File: config.mk
export PLATFORM = ihp-sg13g2
export DESIGN_NAME = mem_writer
export DESIGN_NICKNAME = d
export VERILOG_FILES = /design/src/rtl/mem_writer.sv
export SDC_FILE = /design/constraint.sdc
export NUM_CORES = 1
export LEC_CHECK = 0
export BUFFER_PORTS_ARGS = -buffer_cell sg13g2_buf_1
export CAP_MARGIN = 20
export CORE_UTILIZATION = 46
export DETAILED_ROUTE_END_ITERATION = 6
export PLACE_DENSITY = 0.73
export SYNTH_ARGS = -nofsm -noshare
export SYNTH_HDL_FRONTEND = slang
export SYNTH_SLANG_ARGS = --single-unit
File: constraint.sdc
create_clock -name i_clk -period 1.3 [get_ports i_clk]
set_input_delay 0.13 -clock i_clk [delete_from_list [all_inputs] [get_ports i_clk]]
set_output_delay 0.13 -clock i_clk [all_outputs]
set_load 0.01 [all_outputs]
File: src/rtl/mem_writer.sv
`default_nettype none
// ============================================================================
// mem_writer : writes a valid/ready byte stream into consecutive CPU_MEM
//              locations through the macro's active-low csb0/web0 port.
//              Optional macro MEM_WRITER_CHECKSUM_EN enables o_checksum.
// Revision   : 1.0  initial release
// ============================================================================
module mem_writer #(
  parameter int ADDR_W = 8,
  parameter int DATA_W = 8
) (
  input  logic              i_clk,
  input  logic              i_resetn,
  input  logic              i_start,
  input  logic [ADDR_W-1:0] i_base_addr,
  input  logic [ADDR_W:0]   i_len,
  input  logic [DATA_W-1:0] i_data,
  input  logic              i_valid,
  output logic              o_ready,
  output logic              csb0,
  output logic              web0,
  output logic [ADDR_W-1:0] addr0,
  output logic [DATA_W-1:0] din0,
  output logic              o_busy,
  output logic              o_done,
  output logic [DATA_W-1:0] o_checksum
);

  typedef enum logic [1:0] {
    S_IDLE   = 2'd0,
    S_ACTIVE = 2'd1,
    S_FLUSH  = 2'd2,
    S_DONE   = 2'd3
  } state_t;

  localparam logic [ADDR_W:0]   C_MAX_LEN  = {1'b1, {ADDR_W{1'b0}}};
  localparam logic [ADDR_W:0]   C_LEN_ONE  = {{ADDR_W{1'b0}}, 1'b1};
  localparam logic [ADDR_W-1:0] C_ADDR_ONE = {{(ADDR_W-1){1'b0}}, 1'b1};

  state_t            r_state;
  state_t            w_state_nxt;
  logic [ADDR_W-1:0] r_addr;
  logic [ADDR_W:0]   r_remaining;
  logic              w_start_ok;
  logic              w_hs;
  logic [ADDR_W:0]   w_len;

  assign w_start_ok = (r_state == S_IDLE) && i_start;
  assign w_len      = (i_len > C_MAX_LEN) ? C_MAX_LEN : i_len;
  // o_ready depends only on registered state so i_valid never loops back
  assign o_ready    = (r_state == S_ACTIVE) && (r_remaining != '0);
  assign w_hs       = i_valid && o_ready;
  assign o_busy     = (r_state != S_IDLE);

  always_comb begin
    w_state_nxt = r_state;
    case (r_state)
      S_IDLE: begin
        if (i_start) begin
          w_state_nxt = (w_len == '0) ? S_DONE : S_ACTIVE;
        end
      end
      S_ACTIVE: begin
        if (w_hs && (r_remaining == C_LEN_ONE)) begin
          w_state_nxt = S_FLUSH;
        end
      end
      S_FLUSH: w_state_nxt = S_DONE;
      S_DONE:  w_state_nxt = S_IDLE;
      default: w_state_nxt = S_IDLE;
    endcase
  end

  always_ff @(posedge i_clk or negedge i_resetn) begin
    if (!i_resetn) begin
      r_state     <= S_IDLE;
      r_addr      <= '0;
      r_remaining <= '0;
      csb0        <= 1'b1;
      web0        <= 1'b1;
      addr0       <= '0;
      din0        <= '0;
      o_done      <= 1'b0;
    end else begin
      r_state <= w_state_nxt;
      o_done  <= (w_state_nxt == S_DONE);
      csb0    <= ~w_hs;
      web0    <= ~w_hs;
      if (w_start_ok) begin
        r_addr      <= i_base_addr;
        r_remaining <= w_len;
      end else if (w_hs) begin
        r_addr      <= r_addr + C_ADDR_ONE;
        r_remaining <= r_remaining - C_LEN_ONE;
      end
      if (w_hs) begin
        addr0 <= r_addr;
        din0  <= i_data;
      end
    end
  end

`ifdef MEM_WRITER_CHECKSUM_EN
  logic [DATA_W-1:0] r_checksum;

  always_ff @(posedge i_clk or negedge i_resetn) begin
    if (!i_resetn) begin
      r_checksum <= '0;
    end else if (w_start_ok) begin
      r_checksum <= '0;
    end else if (w_hs) begin
      r_checksum <= r_checksum + i_data;
    end
  end

  assign o_checksum = r_checksum;
`else
  assign o_checksum = '0;
`endif

endmodule
`default_nettype wire

==> metrics.txt, run 1 <==
Storage cell area=1810 µm²; post-synth top area cell=dfrbpq_1; DRC viols=0; synthesized instance count=180; hold path start=i_base_addr[6]; Final GP Congestion=0.575; largest net degree at the start of global routing=9; tap cell count=0; die width=119 µm; LEAKAGE=194 nW; Avg WL per Cell=22.8 µm; worst-skew pair later-pin latency=220 ps; Die H=119 µm; CP Data Arrival Time=1300 ps; Ports=58; Slew Limit Fails=0; Initial Util=0.491; clock slew at reported path FFs=40 ps; final setup TNS=0 ps; Overflow after GRT=0; final setup violation count=0; Max H-tree Level=3; Vias/cell=5.64; worst min path class=in2reg; Hold Buf Count CTS=0; drt total wl=5730 µm; # fillers=369; FMAX=844 MHz; crit path launch type=flip-flop; first-pass GRT wire length=9240 µm; Sink Count=37; min Tclk post-route=1190 ps; area of the multi-input gates=1290 µm²; Yosys top cell area share=0.553; RSZ-0062 raised after global routing=false; Global Route Usage Sum=0.0588; Req. time, crit path=1410 ps; commonest non-fill, non-tap cell in the layout=buf_1; Post-Syn Area=3280 µm²; R2R Path Start=r_remaining[2]$_DFFE_PN0P_; CTS Buf Count=9; share of layout cells above drive strength 1=0.0717; Synth Warn #=1; Slew headroom=0.901; worst slew pin tran=249 ps; sequential element share of the synthesized area=0.553; diodes inserted=0; #FFs+latches synth=37; antenna violations before repair=0; nets@finish=279; outcome=finished, final reports clean; drt pass-1 iters=4; crit-path max FO=5; IO buf count=49; Rows=21; max-fanout violation count=0; synthesis-to-layout area growth=17.6%; Peak VDD IR=6.09 mV; WS Path Type=reg2reg; library cells used by synthesis=30; hpwl dp=4730 µm; clock root buffer=buf_4; die area=14300 µm²; Core ar.=6670 µm²; vias in the first global route=1512; P per Cell Area=999 nW/µm²; vias=1415; clock buffer depth=2; TritonCTS clock tree=built; clk_skew=3.09 ps; final hold vios=0; most frequent cells in the layout=buf_1 (63), dfrbpq_1 (37), nand2_1 (16); fin crit share=0.912; Routed Antenna Nets=0; critical path launch point=r_remaining[2]$_DFFE_PN0P_; top cells by area, synth=dfrbpq_1 (55%), mux2_1 (8.3%), a21oi_1 (3.6%); MaxCap Viol Count=0; Avg Cell Area, Syn=18.2 µm²; PnR Total Power=3.85 mW; Setup crit end kind=flip-flop; DR iter-0 viols=71
## critical path, stage by stage (launching register included)
cell      delay (ps)
dfrbpq_1         200
nor4_2           190
nand4_1          280
or4_1            220
a21oi_1           90
a21o_1            90
## cell type report
| class | instances | area share |
|---|---|---|
| Sequential cell | 37 | 0.470 |
| Clock inverter | 3 | 0.00424 |
| Timing Repair Buffer | 66 | 0.129 |
| Clock buffer | 9 | 0.0339 |
| Inverter | 8 | 0.0127 |
| Tie cell | 8 | 0.0151 |
| Multi-Input combinational cell | 120 | 0.334 |
## flip-flops by register name, summed over array words and instances, names as in the netlist
name	flops
addr0	8
r_remaining	9
o_done	1
r_addr	8
r_state	2
web0	1
din0	8
## timing repair
action                                 CTS  global route
resized for setup                        0             2
setup endpoints to repair                0             1
setup buffers                            0             2
endpoints found under the hold margin    0             0
## power breakdown
part	switching, mW	total [mW]	internal [mW]
clock network	0.246	0.506	0.260
logic	0.454	0.948	0.495
registers	0.216	2.40	2.18
## path summary, 6_finish.rpt
| path | end | slack (ps) | cells after the start |
|---|---|---|---|
| min in group asynchronous | r_remaining[5]$_DFFE_PN0P_ | 130 | 1 |
| min | r_addr[6]$_DFFE_PN0P_ | 70 | 3 |
| min reg2reg | addr0[4]$_DFFE_PN0P_ | 280 | 2 |
| max | r_remaining[7]$_DFFE_PN0P_ | 110 | 5 |
| max reg2reg | r_remaining[7]$_DFFE_PN0P_ | 110 | 5 |
| max in group asynchronous | din0[5]$_DFFE_PN0P_ | 720 | 3 |
## stage by stage
stage | instances | hold slack (ps) | area (µm²) | setup slack [ps] | util
after detailed placement | 237 | 277 | 3680 | 137 | 0.552
final | 251 | 68.6 | 3850 | 115 | 0.578
after CTS | 249 | 63.6 | 3830 | 22.0 | 0.574
after floorplan | 187 | 224 | 3330 | 242 | -
after global routing | 251 | 51.2 | 3850 | 12.7 | 0.578
after global placement | 237 | 270 | 3680 | 155 | 0.552
## cell usage after synthesis (all sizes together)
cell,n
dfrbpq,37
nand2,17
mux2,15
buf,14
a21oi,13
nand3,13
nor2,13
o21ai,10
inv,8
nand4,7
and2,6
xor2,5
nand2b,4
nand3b,3
nor4,3
nor2b,2
or3,2
xnor2,2
a21o,1
a22oi,1
and3,1
nor3,1
or4,1
tielo,1
## cell families after synthesis
logic type             share of synthesized area
buffers and inverters                     0.0537
flip-flops                                 0.553
XOR/XNOR                                  0.0310
AO/OA/AOI/OAI                             0.0709
AND/OR/NAND/NOR                            0.206
other                                    0.00221
multiplexers                              0.0831
## metal layers
metal / routed length (µm) / vias up / GRT usage
Metal1: - / 774 / -
Metal2: 2850 / 627 / 0.140
Metal3: 2800 / 14 / 0.0987
Metal4: 81 / 0 / 0.00166
Metal5: 0 / - / 0
No activity file was read; power rests on OpenSTA's default activity.
==> run 2: changes to the inputs <==
--- a/config.mk
+++ b/config.mk
@@ -10,6 +10,7 @@
 export CORE_UTILIZATION = 46
 export DETAILED_ROUTE_END_ITERATION = 6
 export PLACE_DENSITY = 0.73
+export SLEW_MARGIN = 20
 export SYNTH_ARGS = -nofsm -noshare
 export SYNTH_HDL_FRONTEND = slang
 export SYNTH_SLANG_ARGS = --single-unit
==> constraint.sdc (replaced) <==
create_clock -name i_clk -period 1.2 [get_ports i_clk]
set_input_delay 0.12 -clock i_clk [delete_from_list [all_inputs] [get_ports i_clk]]
set_output_delay 0.12 -clock i_clk [all_outputs]
set_load 0.005 [all_outputs]
==> run 2 against run 1 <==
  * Hold slack lost 7.8 ps
  * Maximum frequency grew 3.3%
  * Sequential share of layout area shrank 0.43 points
  * Critical path type unchanged
  * Largest cell class unchanged
==> metrics.txt, run 2 (same netlist as run 1, synthesis figures left out) <==
outcome=finished, final reports clean (unchanged); final hold vios=0 (unchanged); worst min path class=in2reg (unchanged); hold path start=i_len[4] (was i_base_addr[6]); Initial Util=0.491 (unchanged); Req. time, crit path=1310 ps (was 1410 ps); MaxCap Viol Count=0 (unchanged); Setup crit end kind=flip-flop (unchanged); TritonCTS clock tree=built (unchanged); diodes inserted=0 (unchanged); vias in the first global route=1501 (was 1512); worst reg2reg endpoint=r_remaining[7]$_DFFE_PN0P_ (unchanged); drt total wl=5700 µm (was 5730 µm); fin crit share=0.956 (was 0.912); drt pass-1 iters=4 (unchanged); WS Path Type=reg2reg (unchanged); tap cell count=0 (unchanged); clock slew at reported path FFs=40 ps (about the same); Overflow after GRT=0 (unchanged); setup slack after layout=53.0 ps (was 115 ps); dpl cell area=3680 µm² (about the same); clk_skew=6.43 ps (was 3.09 ps); largest net degree at the start of global routing=9 (unchanged); Slew headroom=0.909 (was 0.901); most frequent cells in the layout=buf_1 (66), dfrbpq_1 (35), nand2_1 (16) (was buf_1 (63), dfrbpq_1 (37), nand2_1 (16)); clock root buffer=buf_4 (unchanged); Avg WL per Cell=22.2 µm (was 22.8 µm); worst-skew pair later-pin latency=230 ps (was 220 ps); synthesis-to-layout area growth=18.9% (was 17.6%); antenna violations before repair=0 (unchanged); crit path launch type=flip-flop (unchanged); Max H-tree Level=3 (unchanged); die width=119 µm (unchanged); CP Buf/Inv Count=2 (was 0); Metal2 wire length=2780 µm (was 2850 µm); min Tclk post-route=1150 ps (was 1190 ps); share of layout cells above drive strength 1=0.0934 (was 0.0717); R2R Path Start=r_remaining[3]$_DFFE_PN0P_ (was r_remaining[2]$_DFFE_PN0P_); commonest non-fill, non-tap cell in the layout=buf_1 (unchanged); top cell family by delay on the critical path=simple AND/OR/NAND/NOR gates (unchanged); Core ar.=6670 µm² (unchanged); clock buffer depth=2 (unchanged); dpl cells=239 (was 237); Levels on crit path=7 (was 5); vias=1422 (was 1415); area of the multi-input gates=1290 µm² (unchanged); first-pass GRT wire length=8760 µm (was 9240 µm); Rows=21 (unchanged); final setup violation count=0 (unchanged); Global Route Usage Sum=0.0567 (was 0.0588); RSZ-0062 raised after global routing=true (was false); DRC viols=0 (unchanged); Die H=119 µm (unchanged); WL Metal4=67 µm (was 81 µm); Hold Buf Count CTS=0 (unchanged); Final GP Congestion=0.574 (was 0.575); max-fanout violation count=0 (unchanged); final setup TNS=0 ps (unchanged); Metal3 routed WL=2850 µm (was 2800 µm); die area=14300 µm² (unchanged); Slew Limit Fails=0 (unchanged); critical path launch point=r_remaining[3]$_DFFE_PN0P_ (was r_remaining[2]$_DFFE_PN0P_); IO buf count=49 (unchanged); Peak VDD IR=9.41 mV (was 6.09 mV); max reg flops=9 (unchanged); LEAKAGE=191 nW (was 194 nW); CP Data Arrival Time=1260 ps (was 1300 ps); setup slack, reg-to-reg=50 ps (was 110 ps); worst slew pin tran=227 ps (was 249 ps); nets@finish=285 (was 279); Storage cell area=1820 µm² (was 1810 µm²); Ports=58 (unchanged); hpwl dp=4610 µm (was 4730 µm); crit-path max FO=5 (unchanged); pre-CTS setup slack=34.8 ps (was 137 ps); Critical Path Sink=r_remaining[7]$_DFFE_PN0P_ (unchanged); PnR Total Power=4.15 mW (was 3.85 mW); FMAX=872 MHz (was 844 MHz); # fillers=364 (was 369); fin area=3900 µm² (was 3850 µm²); Largest Register=r_remaining (unchanged); Routed Antenna Nets=0 (unchanged); CP cell instances=nor4_2, buf_1, nand4_1, buf_2, or4_1, a21oi_1, a21o_1 (was nor4_2, nand4_1, or4_1, a21oi_1, a21o_1); CTS Buf Count=9 (unchanged); Sink Count=37 (unchanged); reg2reg path depth=7 (was 5); Critical-path top delay cell=dfrbpq_2 (was nand4_1); Vias/cell=5.53 (was 5.64); DR iter-0 viols=40 (was 71); Non-Filler Instances=257 (was 251); P per Cell Area=1060 nW/µm² (was 999 nW/µm²); delay of the slowest critical-path stage=200 ps (was 280 ps)
-- run 2: cell types whose count changed in the layout (fill, tap and decap cells not counted), sizes merged --
cell  delta
buf      +6
-- run 2: routing by layer --
layer / track usage / up-vias / part of all wire
Metal1: - / 787 / -
Metal2: 0.131 / 618 / 0.49
Metal3: 0.0977 / 17 / 0.50
Metal4: 0.00200 / 0 / 0.012
Metal5: 0 / - / 0
-- run 2: timing repair --
| action | 4_1_cts | 5_1_grt |
|---|---|---|
| pin swaps | 2 | 4 |
| resized for setup | 1 | 8 |
| setup endpoints to repair | 1 | 16 |
| setup buffers | 1 | 5 |
| cloned | 0 | 0 |
-- run 2: power breakdown --
| group | internal (mW) | switching (mW) |
|---|---|---|
| Sequential | 2.37 | 0.235 |
| Clock | 0.282 | 0.268 |
| Combinational | 0.550 | 0.443 |
| Total | 3.20 | 0.947 |
-- run 2: worst min path at each step --
stage / end / slack, ps / cells after the start
after floorplan: r_remaining[4]$_DFFE_PN0P_ / 210 / 2
after global placement: addr0[4]$_DFFE_PN0P_ / 270 / 2
after detailed placement: r_remaining[4]$_DFFE_PN0P_ / 290 / 3
after CTS: r_remaining[4]$_DFFE_PN0P_ / 50 / 3
after global routing: r_addr[5]$_DFFE_PN0P_ / 50 / 3
final: r_remaining[4]$_DFFE_PN0P_ / 60 / 3
-- run 2: per-stage QoR --
step | hold WS (ps) | util
4_1_cts | 50.4 | 0.576
6_report | 60.9 | 0.584
2_1_floorplan | 214 | -
5_1_grt | 45.4 | 0.584
3_3_place_gp | 269 | 0.552
3_5_place_dp | 287 | 0.552
-- run 2: area by class of cell --
class | instances | share of cell area
multi-input cells | 120 | 0.331
clock buffers | 9 | 0.0335
repair buffers | 72 | 0.138
tie cells | 8 | 0.0149
flip-flops and latches | 37 | 0.466
inverters | 8 | 0.0126
clock inverters | 3 | 0.00419
-- run 2: worst reg2reg max path, stage delays in order, from the launching register on --
cell and delay, ps:
dfrbpq_2 200, nor4_2 170, buf_1 100, nand4_1 80, buf_2 110, or4_1 160, a21oi_1 100, a21o_1 100
==> run 3: changes to the inputs <==
==> constraint.sdc (replaced) <==
create_clock -name i_clk -period 1.5 [get_ports i_clk]
set_input_delay 0.15 -clock i_clk [delete_from_list [all_inputs] [get_ports i_clk]]
set_output_delay 0.15 -clock i_clk [all_outputs]
set_load 0.005 [all_outputs]
==> run 3 against run 2 <==
  * Critical path depth decreased by 2
  * Register-to-register slack improved by 250 ps
  * Via count decreased by 2.9%
  * Non-clock buffer count fell by 11
  * Total power fell by 21%
  * Global-route usage rose by 0.30 points
  * Largest cell class unchanged
  * Largest power group unchanged
  * Highest routed layer unchanged
==> metrics.txt, run 3 (same netlist as run 1, synthesis figures left out) <==
delay of the slowest critical-path stage=220 ps (was 200 ps); Vias/cell=5.61 (was 5.53); DRC viols=0 (unchanged); worst min path class=in2reg (unchanged); CP cell instances=nor3_1, nand3_1, buf_1, and2_1, buf_1 (was nor4_2, buf_1, nand4_1, buf_2, or4_1, a21oi_1, a21o_1); Sink Count=37 (unchanged); first-pass GRT wire length=9190 µm (was 8760 µm); RSZ-0062 raised after global routing=false (was true); clock buffer depth=2 (unchanged); Peak VDD IR=7.05 mV (was 9.41 mV); Die H=119 µm (unchanged); CTS Buf Count=9 (unchanged); Hold Path End=r_addr[0]$_DFFE_PN0P_ (was r_remaining[4]$_DFFE_PN0P_); Initial Util=0.491 (unchanged); Ports=58 (unchanged); crit path launch type=flip-flop (unchanged); worst reg2reg endpoint=addr0[7]$_DFFE_PN0P_ (was r_remaining[7]$_DFFE_PN0P_); Slew Limit Fails=0 (unchanged); setup slack, reg-to-reg=300 ps (was 50 ps); drt total wl=5780 µm (was 5700 µm); die area=14300 µm² (unchanged); CP Data Arrival Time=1180 ps (was 1260 ps); crit-path max FO=7 (was 5); Hold Buf Count CTS=0 (unchanged); die width=119 µm (unchanged); hold path depth=3 (unchanged); DR iter-0 viols=59 (was 40); min Tclk post-route=1330 ps; Final GP Congestion=0.573 (was 0.574); CP Buf/Inv Count=2 (unchanged); Max H-tree Level=3 (unchanged); vias in the first global route=1511 (was 1501); Rows=21 (unchanged); most frequent cells in the layout=buf_1 (57), dfrbpq_1 (37), nand2_1 (16) (was buf_1 (66), dfrbpq_1 (35), nand2_1 (16)); clock slew at reported path FFs=40 ps (about the same); hpwl dp=4670 µm (was 4610 µm); pre-CTS setup slack=326 ps (was 34.8 ps); max reg flops=9 (unchanged); tap cell count=0 (unchanged); FMAX=749 MHz; Req. time, crit path=1350 ps (was 1310 ps); synthesis-to-layout area growth=15.9% (was 18.9%); final setup violation count=0 (unchanged); outcome=finished, final reports clean (unchanged); drt pass-1 iters=4 (unchanged); Critical-path top delay cell=dfrbpq_1 (was dfrbpq_2); TritonCTS clock tree=built (unchanged); MaxCap Viol Count=0 (unchanged); worst slew pin tran=232 ps (was 227 ps); nets@finish=274 (was 285); reg2reg path depth=5 (was 7); R2R Path Start=r_remaining[6]$_DFFE_PN0P_ (was r_remaining[3]$_DFFE_PN0P_); antenna violations before repair=0 (unchanged); vias=1381 (was 1422); share of layout cells above drive strength 1=0.0732 (was 0.0934); commonest non-fill, non-tap cell in the layout=buf_1 (unchanged); diodes inserted=0 (unchanged); Post-CTS Resized=0 (was 1); clock root buffer=buf_4 (unchanged); largest net degree at the start of global routing=9 (unchanged); Routed Antenna Nets=0 (unchanged); CP most frequent cell=buf_1; Core Util, Final=0.570 (was 0.584); fin crit share=0.890; Avg WL per Cell=23.5 µm (was 22.2 µm); Setup crit end kind=output pin (was flip-flop); max-fanout violation count=0 (unchanged); WS Path Type=reg2out (was reg2reg); Post-CTS Setup Bufs=0 (was 1); Slew headroom=0.907 (was 0.909); IO buf count=49 (unchanged); final setup TNS=0 ps (unchanged); setup slack after layout=165 ps (was 53.0 ps); Largest Register=r_remaining (unchanged); Overflow after GRT=0 (unchanged); LEAKAGE=197 nW (was 191 nW); P per Cell Area=862 nW/µm² (was 1060 nW/µm²); clk_skew=4.49 ps (was 6.43 ps); final hold vios=0 (unchanged); top cell family by delay on the critical path=simple AND/OR/NAND/NOR gates (unchanged); Core ar.=6670 µm² (unchanged); hold path start=i_base_addr[0] (was i_len[4]); Global Route Usage Sum=0.0596 (was 0.0567); worst-skew pair later-pin latency=230 ps (about the same)
==> run 3: worst max-delay path by stage <==
stage / start / to / cells after the start / slack [ps]
4_1_cts: r_remaining[6]$_DFFE_PN0P_ / o_ready / 5 / 170
5_1_grt: r_remaining[6]$_DFFE_PN0P_ / o_ready / 5 / 40
3_5_place_dp: r_state[0]$_DFF_PN0_ / din0[4]$_DFFE_PN0P_ / 5 / 330
2_1_floorplan: r_remaining[6]$_DFFE_PN0P_ / addr0[7]$_DFFE_PN0P_ / 6 / 440
3_3_place_gp: r_remaining[6]$_DFFE_PN0P_ / din0[7]$_DFFE_PN0P_ / 5 / 350
6_report: r_remaining[6]$_DFFE_PN0P_ / o_ready / 5 / 170
==> run 3: area by class of cell <==
class	instances	area, µm²
Clock buffer	9	131
Fill cell	368	2870
Tie cell	8	58.1
Timing Repair Buffer	61	450
Clock inverter	3	16.3
Inverter	8	49.0
Multi-Input combinational cell	120	1280
Sequential cell	37	1810
==> run 3: layer usage <==
layer,track usage,wire (µm),vias to the layer above
Metal3,0.102,2910,13
Metal2,0.139,2800,608
Metal4,0.00166,65,0
Metal5,0,0,-
Metal1,-,-,760
==> run 3: worst reg2reg max path, stage delays in order (launching register included) <==
cell      delay, ps
dfrbpq_1        220
nor3_1          210
nand3_1         170
nand2_2         140
buf_2           170
mux2_1          180
==> run 3: where the power goes <==
part | internal (mW) | total, mW | switching, mW
sequential | 1.89 | 2.07 | 0.180
combinational | 0.411 | 0.756 | 0.345
clock | 0.225 | 0.448 | 0.222
==> run 3: per-stage QoR <==
stage,area (µm²),power [mW],std cells,hold WS (ps)
CTS,3800,3.31,246,75.1
floorplan,3330,2.60,187,244
detailed placement,3650,2.85,234,275
global placement,3650,2.83,234,270
finish,3800,3.27,246,84.8
global route,3800,3.48,246,63.6
